`config.mk`:
```
export PLATFORM = ihp-sg13g2
export DESIGN_NAME = div_result_display_flat
export DESIGN_NICKNAME = d
export VERILOG_FILES = /design/src/rtl/div_disp_pkg.sv /design/src/rtl/div_result_display_if.sv /design/src/rtl/seg7_decode.sv /design/src/rtl/div_result_display.sv /design/src/flat_wrapper.sv
export SDC_FILE = /design/constraint.sdc
export NUM_CORES = 1
export LEC_CHECK = 0
export BUFFER_PORTS_ARGS = -buffer_cell sg13g2_buf_2
export CORE_ASPECT_RATIO = 2
export CORE_MARGIN = 22
export CORE_UTILIZATION = 29
export DETAILED_ROUTE_END_ITERATION = 10
export PLACE_DENSITY = 0.53
export SKIP_LAST_GASP = 1
export SLEW_MARGIN = 40
export SYNTH_ARGS = -nofsm -noshare
export SYNTH_HDL_FRONTEND = slang
export SYNTH_SLANG_ARGS = --single-unit
```
`constraint.sdc`:
```
create_clock -name CLK -period 1.2 [get_ports CLK]
set_input_delay 0.12 -clock CLK [delete_from_list [all_inputs] [get_ports CLK]]
set_output_delay 0.12 -clock CLK [all_outputs]
set_load 0.005 [all_outputs]
```
`src/rtl/div_disp_pkg.sv`:
```
// Shared types and constants for the divider result display.
// State encoding, digit codes, active-low segment patterns and the
// double-dabble step used by the converter.
package div_disp_pkg;

   typedef enum logic [1:0] {
      IDLE   = 2'd0,
      CONV_Q = 2'd1,
      CONV_R = 2'd2,
      LOAD   = 2'd3
   } state_t;

   // Digit codes: 0-9 are their own values, the rest are glyphs.
   localparam logic [3:0] DIG_E     = 4'hA;
   localparam logic [3:0] DIG_R     = 4'hB;
   localparam logic [3:0] DIG_BLANK = 4'hF;

   // Segment patterns {g,f,e,d,c,b,a}, a 0 lights the segment.
   localparam logic [6:0] SEG_0     = 7'h40;
   localparam logic [6:0] SEG_1     = 7'h79;
   localparam logic [6:0] SEG_2     = 7'h24;
   localparam logic [6:0] SEG_3     = 7'h30;
   localparam logic [6:0] SEG_4     = 7'h19;
   localparam logic [6:0] SEG_5     = 7'h12;
   localparam logic [6:0] SEG_6     = 7'h02;
   localparam logic [6:0] SEG_7     = 7'h78;
   localparam logic [6:0] SEG_8     = 7'h00;
   localparam logic [6:0] SEG_9     = 7'h10;
   localparam logic [6:0] SEG_E     = 7'h06;
   localparam logic [6:0] SEG_R     = 7'h2F;
   localparam logic [6:0] SEG_BLANK = 7'h7F;

   // One iteration per input bit of the 4-bit operands.
   localparam int DD_ITERS = 4;

   // One shift-add-3 iteration on {bcd[7:0], bin[3:0]}.
   function automatic logic [11:0] dd_step(input logic [11:0] sr);
      logic [11:0] adj;
      adj = sr;
      if (adj[11:8] >= 4'd5) adj[11:8] = adj[11:8] + 4'd3;
      if (adj[7:4] >= 4'd5)  adj[7:4]  = adj[7:4] + 4'd3;
      return {adj[10:0], 1'b0};
   endfunction

endpackage

```
`src/rtl/div_result_display_if.sv`:
```
// Result handshake and display bus of the divider result stage.
// valid/Q/R/error come from the divider controller; valid is a one-cycle
// pulse honoured only while busy is low, and a pulse seen while busy is
// high is dropped. state_dbg mirrors the FSM state for observation.
interface div_result_display_if;
   import div_disp_pkg::*;

   logic       valid;
   logic [3:0] Q;
   logic [3:0] R;
   logic       error;
   logic       busy;
   logic       upd;
   logic [3:0] an;
   logic [6:0] seg;
   state_t     state_dbg;

   modport master (
      output valid, Q, R, error,
      input  busy, upd, an, seg, state_dbg
   );

   modport slave (
      input  valid, Q, R, error,
      output busy, upd, an, seg, state_dbg
   );

endinterface

```
`src/rtl/seg7_decode.sv`:
```
// Combinational digit-code to active-low seven-segment mapping.
// Any code outside 0-9, E and r shows as blank.
module seg7_decode
   import div_disp_pkg::*;
(
   input  logic [3:0] digit_i,
   output logic [6:0] seg_o
);

   // Table lookup on the digit code.
   always_comb begin
      seg_o = SEG_BLANK;
      case (digit_i)
         4'd0:    seg_o = SEG_0;
         4'd1:    seg_o = SEG_1;
         4'd2:    seg_o = SEG_2;
         4'd3:    seg_o = SEG_3;
         4'd4:    seg_o = SEG_4;
         4'd5:    seg_o = SEG_5;
         4'd6:    seg_o = SEG_6;
         4'd7:    seg_o = SEG_7;
         4'd8:    seg_o = SEG_8;
         4'd9:    seg_o = SEG_9;
         DIG_E:   seg_o = SEG_E;
         DIG_R:   seg_o = SEG_R;
         default: seg_o = SEG_BLANK;
      endcase
   end

endmodule

```
`src/rtl/div_result_display.sv`:
```
// Divider result display: captures quotient/remainder/error, converts both
// operands to BCD with a sequential double-dabble engine and scans a
// 4-digit active-low seven-segment display.
// Optional macro LEADING_ZERO_BLANK_EN blanks a zero tens digit at load.
module div_result_display
   import div_disp_pkg::*;
#(
   parameter int REFRESH_BITS = 18
) (
   input logic                 CLK,
   input logic                 rst,
   div_result_display_if.slave bus
);

   localparam logic [1:0] LAST_ITER = 2'(DD_ITERS - 1);

   state_t      state_q;
   logic [1:0]  iter_q;
   logic [11:0] sr_q;
   logic [11:0] sr_d;
   logic [3:0]  r_q;
   logic        err_q;
   logic [3:0]  qt_q, qo_q;
   logic [3:0]  d3_q, d2_q, d1_q, d0_q;
   logic        busy_q, upd_q;

   logic [REFRESH_BITS-1:0] ref_q;
   logic [1:0]              scan_k;
   logic [3:0]              scan_digit;
   logic [6:0]              seg_d;
   logic [3:0]              an_q;
   logic [6:0]              seg_q;

   // Next value of the shift register after one shift-add-3 iteration.
   always_comb begin
      sr_d = dd_step(sr_q);
   end

   // Control FSM: capture, convert Q then R, load the display registers.
   always_ff @(posedge CLK) begin
      if (rst) begin
         state_q <= IDLE;
         iter_q  <= 2'd0;
         sr_q    <= 12'd0;
         r_q     <= 4'd0;
         err_q   <= 1'b0;
         qt_q    <= 4'd0;
         qo_q    <= 4'd0;
         d3_q    <= DIG_BLANK;
         d2_q    <= DIG_BLANK;
         d1_q    <= DIG_BLANK;
         d0_q    <= DIG_BLANK;
         busy_q  <= 1'b0;
         upd_q   <= 1'b0;
      end else begin
         upd_q <= 1'b0;
         case (state_q)
            IDLE: begin
               if (bus.valid) begin
                  r_q    <= bus.R;
                  err_q  <= bus.error;
                  sr_q   <= {8'h00, bus.Q};
                  iter_q <= 2'd0;
                  busy_q <= 1'b1;
                  state_q <= bus.error ? LOAD : CONV_Q;
               end
            end
            CONV_Q: begin
               sr_q   <= sr_d;
               iter_q <= iter_q + 2'd1;
               if (iter_q == LAST_ITER) begin
                  // Keep the quotient digits and restart on the remainder.
                  qt_q    <= sr_d[11:8];
                  qo_q    <= sr_d[7:4];
                  sr_q    <= {8'h00, r_q};
                  iter_q  <= 2'd0;
                  state_q <= CONV_R;
               end
            end
            CONV_R: begin
               sr_q   <= sr_d;
               iter_q <= iter_q + 2'd1;
               if (iter_q == LAST_ITER) begin
                  iter_q  <= 2'd0;
                  state_q <= LOAD;
               end
            end
            LOAD: begin
               if (err_q) begin
                  d3_q <= DIG_E;
                  d2_q <= DIG_R;
                  d1_q <= DIG_R;
                  d0_q <= DIG_BLANK;
               end else begin
`ifdef LEADING_ZERO_BLANK_EN
                  d3_q <= (qt_q == 4'd0) ? DIG_BLANK : qt_q;
                  d1_q <= (sr_q[11:8] == 4'd0) ? DIG_BLANK : sr_q[11:8];
`else
                  d3_q <= qt_q;
                  d1_q <= sr_q[11:8];
`endif
                  d2_q <= qo_q;
                  d0_q <= sr_q[7:4];
               end
               busy_q  <= 1'b0;
               upd_q   <= 1'b1;
               state_q <= IDLE;
            end
            default: state_q <= IDLE;
         endcase
      end
   end

   // Digit selected by the top two refresh-counter bits.
   always_comb begin
      scan_k     = ref_q[REFRESH_BITS-1 -: 2];
      scan_digit = DIG_BLANK;
      case (scan_k)
         2'd0: scan_digit = d0_q;
         2'd1: scan_digit = d1_q;
         2'd2: scan_digit = d2_q;
         2'd3: scan_digit = d3_q;
         default: scan_digit = DIG_BLANK;
      endcase
   end

   seg7_decode u_seg7_decode (
      .digit_i (scan_digit),
      .seg_o   (seg_d)
   );

   // Free-running refresh counter and registered anode/segment drive.
   always_ff @(posedge CLK) begin
      if (rst) begin
         ref_q <= '0;
         an_q  <= 4'b1110;
         seg_q <= SEG_BLANK;
      end else begin
         ref_q <= ref_q + {{(REFRESH_BITS-1){1'b0}}, 1'b1};
         an_q  <= ~(4'b0001 << scan_k);
         seg_q <= seg_d;
      end
   end

   assign bus.busy      = busy_q;
   assign bus.upd       = upd_q;
   assign bus.an        = an_q;
   assign bus.seg       = seg_q;
   assign bus.state_dbg = state_q;

endmodule

```
`src/flat_wrapper.sv`:
```
// flat-port wrapper written by rule: the top's interface ports become plain ports
module div_result_display_flat import div_disp_pkg::*;
#(
   parameter int REFRESH_BITS = 18
)
  (CLK, rst, bus_valid, bus_Q, bus_R, bus_error, bus_busy, bus_upd, bus_an, bus_seg, bus_state_dbg);
  div_result_display_if bus_i ();
  input logic CLK;
  input logic rst;
  input wire logic [$bits(bus_i.valid)-1:0] bus_valid;
  input wire logic [$bits(bus_i.Q)-1:0] bus_Q;
  input wire logic [$bits(bus_i.R)-1:0] bus_R;
  input wire logic [$bits(bus_i.error)-1:0] bus_error;
  output wire logic [$bits(bus_i.busy)-1:0] bus_busy;
  output wire logic [$bits(bus_i.upd)-1:0] bus_upd;
  output wire logic [$bits(bus_i.an)-1:0] bus_an;
  output wire logic [$bits(bus_i.seg)-1:0] bus_seg;
  output wire logic [$bits(bus_i.state_dbg)-1:0] bus_state_dbg;
  assign bus_i.valid = bus_valid;
  assign bus_i.Q = bus_Q;
  assign bus_i.R = bus_R;
  assign bus_i.error = bus_error;
  assign bus_busy = bus_i.busy;
  assign bus_upd = bus_i.upd;
  assign bus_an = bus_i.an;
  assign bus_seg = bus_i.seg;
  assign bus_state_dbg = bus_i.state_dbg;
  div_result_display #(.REFRESH_BITS(REFRESH_BITS)) u_core (.CLK(CLK), .rst(rst), .bus(bus_i));
endmodule
```
# == Word-level counts from Yosys, hierarchy flattened ==
# Memories as Yosys holds them, arrays and structs flattened. A register that Yosys moved wholly into a read port is not among the register bits.
# Index checks and enable logic that the tools add are counted.
# word_totals
register_bits,69
latchBits,0
ram_bits,0
mem_bits_ro,112
inputBits,12
wordCells,67
n_memories,1
# op_classes
addsub,4
multipliers,0
n_div,0
n_lt_le_gt_ge,2
eq_ne,10
shifts,1
n_mux,21
bitwise_logic,1
n_reduce_logical,12
# mem_list
memory,depth,word_bits,read_ports,rd_clocked_by_memory_dff,wr,line_no,text
(name not given),16,7,1,1,0,seg7_decode.sv:13,case (digit_i)
# ops
operator,count
$pmux W12 S3,1
$mux W12,2
$mux W4,5
$add A18 B1 Y18 const B,1
$pmux W4 S4,1
$mux W2,6
$eq A2 B2 Y1 const B,5
$reduce_and A2 Y1,5
$ge A4 B3 Y1 const B,2
$pmux W2 S4,1
$add A4 B2 Y4 const B,1
$eq A2 B1 Y1 const B,2
$logic_not A2 Y1,2
$ne A2 B1 Y1 const B,2
$not A4 Y4,1
$pmux W2 S2,1
$reduce_bool A2 Y1,2
$shl A1 B2 Y4 const A,1
$add A3 B2 Y3 const B,1
$mux W3,1
$reduce_and A3 Y1,1
$reduce_bool A3 Y1,1
$add A2 B1 Y2 const B,1
$mux W1,2
3 further kinds,3

# == Longest topological paths before layout ==
# Gate-level depths: netlist of the first run.
# logic_depth
word_depth,4
depth_mapped,8

# == Cells and area by module ==
# A second synthesis of the first run with hierarchy kept.
# unflattened
hier_cells,392
area_unflattened_um2,6754.7
# by_module_without_submodules
module,n_inst,cells_per_inst,area_per_inst_um2,seq_area_each_um2
div_result_display,1,364,6509.8,3723.1
seg7_decode,1,28,244.8,0.0

# == Worst setup path after synthesis of the first run ==
# OpenSTA, ideal clock, no wires.
# synth_timing
kind,register to register
from,register u_core.ref_q[16]
to,register u_core.seg_q[1] (netlist: u_core.bus.seg[1])
setup_time_ns,0.126
t_arrival_ns,0.868
setup_slack_ns,0.206
stages_incl_launch_ff,6
path_buffers,1
path_cell_list,dfrbpq_1 buf_16 mux4_1 or2_1 a21oi_1 o21ai_1
# synth_between
elab_chain_len,2
word_cells_on_any_way,5
# synth_rtl
element,line_no,text
start: declaration,div_result_display.sv:27,logic [REFRESH_BITS-1:0] ref_q;
start signal: assignment,div_result_display.sv:139,"ref_q <= ref_q + {{(REFRESH_BITS-1){1'b0}}, 1'b1};"
"$eq A2 B2 Y1, or another cell as far along",div_result_display.sv:118,case (scan_k)
$pmux W4 S4 (*),div_result_display.sv:118,
end: declaration,div_result_display.sv:32,logic [6:0] seg_q;
# Mark *: on every way between the ends. The rest lies on a longest branch, timed or not.
# A chain may end at the register's enable or synchronous reset.

# == Final worst setup path of the first run ==
# layout_timing
from,register u_core.ref_q[11]
to,register u_core.ref_q[17]
# layout_between
elab_chain_len,1
# layout_rtl
element,line_no
$add A18 B1 Y18,div_result_display.sv:139
# Every way passes these cells.

==> results of run 1 <==
==> what timing repair did <==
action	in CTS	in global routing
hold buffers	4	1
hold endpoints to repair	4	1
gates resized for setup	0	1
setup buffers	0	1
endpoints found under the setup margin	0	6
==> layout by cell type, fill, tap and decap left out, types with 14 or more instances in the layout <==
cell type / count
a21oi_1: 26
buf_1: 31
buf_16: 16
buf_2: 32
dfrbpq_1: 75
inv_1: 14
nand2_1: 41
nor2_1: 72
nor3_1: 25
o21ai_1: 31
tiehi: 76
==> cells in the mapped netlist, types with 9 or more instances <==
master / instances
buf_2: 9
xnor2_1: 13
nor3_1: 25
nand3_1: 12
o21ai_1: 31
dfrbpq_1: 76
nand3b_1: 9
nand2_1: 41
buf_1: 13
inv_1: 10
a21oi_1: 26
nor2_1: 72
a22oi_1: 9
==> critical path, stage by stage, from the launching register on <==
cell and delay, ns:
dfrbpq_1 0.21, and4_1 0.21, nand3_1 0.20, nor4_2 0.17, xnor2_1 0.12, nor2_1 0.04
==> layout make-up <==
class	count	area share [%]
inverters	12	0.858
clock inverters	4	0.257
tie cells	76	6.52
clock buffers	17	8.86
multi-input cells	285	32.4
repair buffers	68	7.06
flip-flops and latches	76	44.0
==> where the power goes <==
part	internal [mW]	switching [mW]
clock	2.00	0.836
sequential	3.41	0.0428
combinational	0.117	0.177
==> final timing paths <==
| path | startpoint | to | cells after the start | slack [ns] |
|---|---|---|---|---|
| max | u_core.ref_q[11] | u_core.ref_q[17] | 5 | 0.12 |
| min | bus_Q[0] | u_core.sr_q[0] | 3 | 0.08 |
| max reg2reg | u_core.ref_q[11] | u_core.ref_q[17] | 5 | 0.12 |
| min reg2reg | u_core.qo_q[1] | u_core.qo_q[1] | 2 | 0.30 |
==> cells by family (layout without fill, tap and decap cells) <==
kind of cell,after synthesis,in the layout
other cells,1,76
mux,5,5
buf+inv,39,101
compound gates,73,73
xor+xnor,19,19
simple gates,188,188
flops,76,76
==> routing by layer <==
layer	vias up	GRT usage, %
Metal5	-	0
Metal3	72	5.33
Metal1	1622	-
Metal2	1329	12.9
Metal4	2	0
==> through the flow <==
step,total power [mW],setup WS [ns]
final,6.58,0.122
after global routing,6.82,0.0211
after CTS,6.65,0.0633
after floorplan,3.67,0.206
after global placement,3.75,0.0905
after detailed placement,3.76,0.0674
==> metrics.md, run 1 <==
| Metric | Value |
|---|---|
| Status | complete, but fails checks |
| Violated checks | fanout limit |
| Area share of xor/xnor cells in the synthesized design | 4.04% |
| Routed length on Metal3 | 4.10 mm |
| Worst slack on hold paths | 0.0753 ns |
| First-pass GRT wire length | 18.9 mm |
| Simple logic cell fraction of the synthesized area | 23.1% |
| Count of vias placed by the detailed router | 3,025 |
| Placement row count | 57 |
| Post-Place Cells | 511 |
| Synth-to-Final Area Change | 23.8% |
| Antenna violations before repair | 0 |
| Final worst-path cycle share | 89.9% |
| Remaining global-route overflow | 0 |
| Highest layer used for signal routing | Metal5 |
| Via count of the first global-routing pass | 2,931 |
| Post-Route Utilization | 36.3% |
| Cell at the root of the clock tree | buf_8 |
| Worst setup SP type | flop |
| Drt initial violations | 199 |
| Die Footprint | 0.0398 sq mm |
| Cell type with the highest aggregate area in the netlist | dfrbpq_1 |
| Mean instance size in the synthesized netlist | 17.0 sq um |
| Count of buffers inserted at the top-level ports | 26 |
| Detail-routed net length per standard cell | 21.9 um |
| Estimated wirelength of the detail-placed design | 9.03 mm |
| Multiplexer share of the synthesized area | 2.50% |
| Largest family of logic cells by synthesized area | simple AND/OR/NAND/NOR gates |
| Number of fillers in the final layout | 1,494 |
| Clock Pin Slew Worst Setup and Hold Paths | 0.03 ns |
| Summed negative setup slack over all endpoints | 0 ns |
| Minimum period implied by the final worst setup slack | 1.08 ns |
| Max-slew headroom at the worst pin | 91.2% |
| Hold Violations, Final | 0 |
| Flip-flop count of the largest register after layout | 18 |
| Count of H-tree levels built during CTS | 4 |
| Signal arrival time at the worst endpoint | 1.25 ns |
| Total routed wire length on the Metal2 layer | 7.13 mm |
| Post-synthesis sequential area ratio | 54.5% |
| Number of max-fanout violations in the final report | 1 |
| Synth unique cells | 35 |
| Largest fanout on the critical path | 3 |
| Kind of capture point of the worst setup path | flop |
| Required arrival time at the worst endpoint | 1.37 ns |
| Final Slew Violations | 0 |
| RSZ-0062 raised after global routing | no |
| Synthesized instance count | 401 |
| Total iterations of the first detailed-routing run | 4 |
| Design Area, Final | 0.00846 sq mm |
| ANT nets after route | 0 |
| Clock buffers created by TritonCTS | 17 |
| Global routing usage summed across all routing layers | 4.32% |
| Total of max-cap violations | 0 |
| Source-to-sink clock delay at the later pin of the worst-skew pair | 0.29 ns |
| Max Fclk | 927 MHz |
| Cell area after technology mapping | 0.00683 sq mm |
| Routability Congestion | 0.509 |
| Vertical extent of the die | 261 um |
| HP Class | in2reg |
| Number of antenna repair diodes | 0 |
| TritonCTS clock tree | done |
| Post-placement cell area | 0.00759 sq mm |
| N_taps | 0 |
| Maximum number of pins on one net before global-route repair | 17 |
| Area taken by flip-flops and latches | 0.00372 sq mm |
| Leakage power | 969 nW |
| Synthesized-area fraction occupied by ao, oa, aoi and oai cells | 10.5% |
| Drc violations | 0 |
| Post-DR vias/cell | 5.62 |
| Ratio of total power to cell area | 778 mW/mm^2 |
| Area share of the largest cell type after synthesis | 54.5% |
| Multi-input combinational cell area | 0.00274 sq mm |
| Final net count | 548 |
| Number of buffers on the longest clock path | 2 |
| VDD IR max | 7.79 mV |
| Area contributors post-synth | dfrbpq_1 (55%), nor2_1 (7.6%), nand2_1 (4.4%), o21ai_1 (4.1%), a21oi_1 (3.5%) |
| Effective utilization at floorplan | 29.4% |
| Total detailed-routing wirelength | 11.8 mm |
| Setup clock skew after layout | 0.00452 ns |
| Detailed-routed wire length on Metal4 | 511 um |
| Top-level port count | 27 |
| Final standard cell count with taps included and fillers excluded | 538 |
| Core area | 0.0233 sq mm |
| Slew at the pin closest to its max-slew limit | 0.220 ns |
| Count of synthesis-stage warnings from yosys | 1 |
| Leading register cell type out of synthesis | dfrbpq_1 |
| Fraction of layout cells with a size suffix above 1 | 10.6% |
| Clk sink count | 76 |
| Final count of negative-setup-slack endpoints | 0 |
| Crit Path Class | reg2reg |
| Synthesis-stage register bit count | 76 |
| Largest register by flop count | u_core.ref_q |
| Die width | 153 um |
Power figures use the tool's default switching activity.
==> inputs of run 2 (changes only) <==
CORE_ASPECT_RATIO = 0.5   (was 2)
==> metrics.md, run 2 (same netlist as run 1, synthesis figures left out) <==
| Metric | Value |
|---|---|
| Status | complete, but fails checks |
| Violated checks | fanout limit |
| Setup clock skew after layout | 0.0106 ns |
| Number of buffers on the longest clock path | 2 |
| ANT nets after route | 0 |
| Vertical extent of the die | 153 um |
| Post-Place Cells | 512 |
| Drt initial violations | 101 |
| Ratio of total power to cell area | 775 mW/mm^2 |
| Reg2Reg Setup Slack | 0.06 ns |
| Worst slack on hold paths | 0.0469 ns |
| Leakage power | 945 nW |
| Remaining global-route overflow | 0 |
| Largest register by flop count | u_core.ref_q |
| Clock Pin Slew Worst Setup and Hold Paths | 0.03 ns |
| Number of fillers in the final layout | 1,459 |
| End of the critical path | u_core.bus.seg[3] |
| First-pass GRT wire length | 18.3 mm |
| Drc violations | 0 |
| VDD IR max | 8.65 mV |
| Via count of the first global-routing pass | 3,014 |
| Kind of capture point of the worst setup path | flop |
| Summed negative setup slack over all endpoints | 0 ns |
| Total iterations of the first detailed-routing run | 4 |
| Estimated wirelength of the detail-placed design | 8.57 mm |
| Count of H-tree levels built during CTS | 4 |
| Area taken by flip-flops and latches | 0.00372 sq mm |
| Count of buffers inserted at the top-level ports | 26 |
| Total detailed-routing wirelength | 11.2 mm |
| Required arrival time at the worst endpoint | 1.36 ns |
| Clock buffers created by TritonCTS | 17 |
| Multi-input combinational cell area | 0.00274 sq mm |
| Final Slew Violations | 0 |
| Worst reg-to-reg path cell count | 4 |
| Signal arrival time at the worst endpoint | 1.30 ns |
| Die width | 261 um |
| Placement row count | 28 |
| Startpoint of the worst register-to-register path | u_core.ref_q[16] |
| Max Fclk | 874 MHz |
| Number of antenna repair diodes | 0 |
| N_taps | 0 |
| Fraction of layout cells with a size suffix above 1 | 10.7% |
| Crit Path Class | reg2reg |
| Maximum number of pins on one net before global-route repair | 17 |
| RSZ-0062 raised after global routing | no |
| TritonCTS clock tree | done |
| Commonest non-fill, non-tap cells in the layout | dfrbpq_1 (76), tiehi (76), nor2_1 (72), nand2_1 (41) |
| Clk sink count | 76 |
| Final count of negative-setup-slack endpoints | 0 |
| Quantity of gates resized following cts | 0 |
| Final standard cell count with taps included and fillers excluded | 540 |
| Antenna violations before repair | 0 |
| Top-level port count | 27 |
| Effective utilization at floorplan | 29.7% |
| Final net count | 550 |
| Critical path startpoint | u_core.ref_q[16] |
| Global routing usage summed across all routing layers | 4.01% |
| Power consumption | 6.59 mW |
| Routability Congestion | 0.484 |
| Detail-routed net length per standard cell | 20.8 um |
| Count of vias placed by the detailed router | 2,904 |
| Slew at the pin closest to its max-slew limit | 0.229 ns |
| Number of max-fanout violations in the final report | 1 |
| Post-DR vias/cell | 5.38 |
| Reg2Reg Capture Point | u_core.bus.seg[3] |
| Largest fanout on the critical path | 8 |
| Worst setup SP type | flop |
| Total of max-cap violations | 0 |
| Max-slew headroom at the worst pin | 90.9% |
| Flip-flop count of the largest register after layout | 18 |
| HP Class | in2reg |
| Core area | 0.0230 sq mm |
| Synth-to-Final Area Change | 24.4% |
| Source-to-sink clock delay at the later pin of the worst-skew pair | 0.30 ns |
| Final worst-path cycle share | 95.3% |
| Cell at the root of the clock tree | buf_8 |
| Die Footprint | 0.0398 sq mm |
| Minimum period implied by the final worst setup slack | 1.14 ns |
| Hold Violations, Final | 0 |
run 2: what timing repair did:
item | 4_1_cts | 5_1_grt
endpoints found under the hold margin | 5 | 0
hold buffers | 5 | 0
setup buffers | 0 | 2
endpoints found under the setup margin | 0 | 2
run 2: critical path, stage by stage (launching register included):
cell,delay (ns)
dfrbpq_1,0.31
mux4_1,0.40
nand2_2,0.08
a21oi_2,0.07
a221oi_1,0.15
run 2: area by class of cell:
class,count,area share [%]
tie cells,76,6.49
clock inverters,4,0.256
inverters,12,0.854
multi-input cells,285,32.2
repair buffers,70,7.54
clock buffers,17,8.82
flip-flops and latches,76,43.8
run 2: metal layers:
layer	part of all wire (%)	global-route usage [%]	wire (um)
Metal2	53	9.83	5980
Metal5	0	0	0
Metal3	47	6.58	5240
Metal4	0.23	0	26
run 2: worst min-delay path by stage:
stage                             start             to  depth (start not counted)
after floorplan               bus_error   u_core.err_q                          2
after global placement    u_core.r_q[1]  u_core.r_q[1]                          2
after detailed placement  u_core.r_q[1]  u_core.r_q[1]                          2
after CTS                     bus_error   u_core.err_q                          3
after global routing          bus_error   u_core.err_q                          3
final                         bus_error   u_core.err_q                          3
run 2: through the flow:
| step | area [sq um] | worst slack, ns | utilization (%) |
|---|---|---|---|
| 3_5_place_dp | 7620 | 0.0539 | 33.2 |
| 6_report | 8500 | 0.0560 | 37.0 |
| 2_1_floorplan | 7380 | 0.206 | - |
| 3_3_place_gp | 7620 | 0.103 | 33.2 |
| 5_1_grt | 8500 | 0.000330 | 37.0 |
| 4_1_cts | 8480 | 0.0454 | 36.9 |
run 2: power breakdown:
group	internal, mW	switching, mW
combinational	0.122	0.181
sequential	3.41	0.0382
clock	2.00	0.839
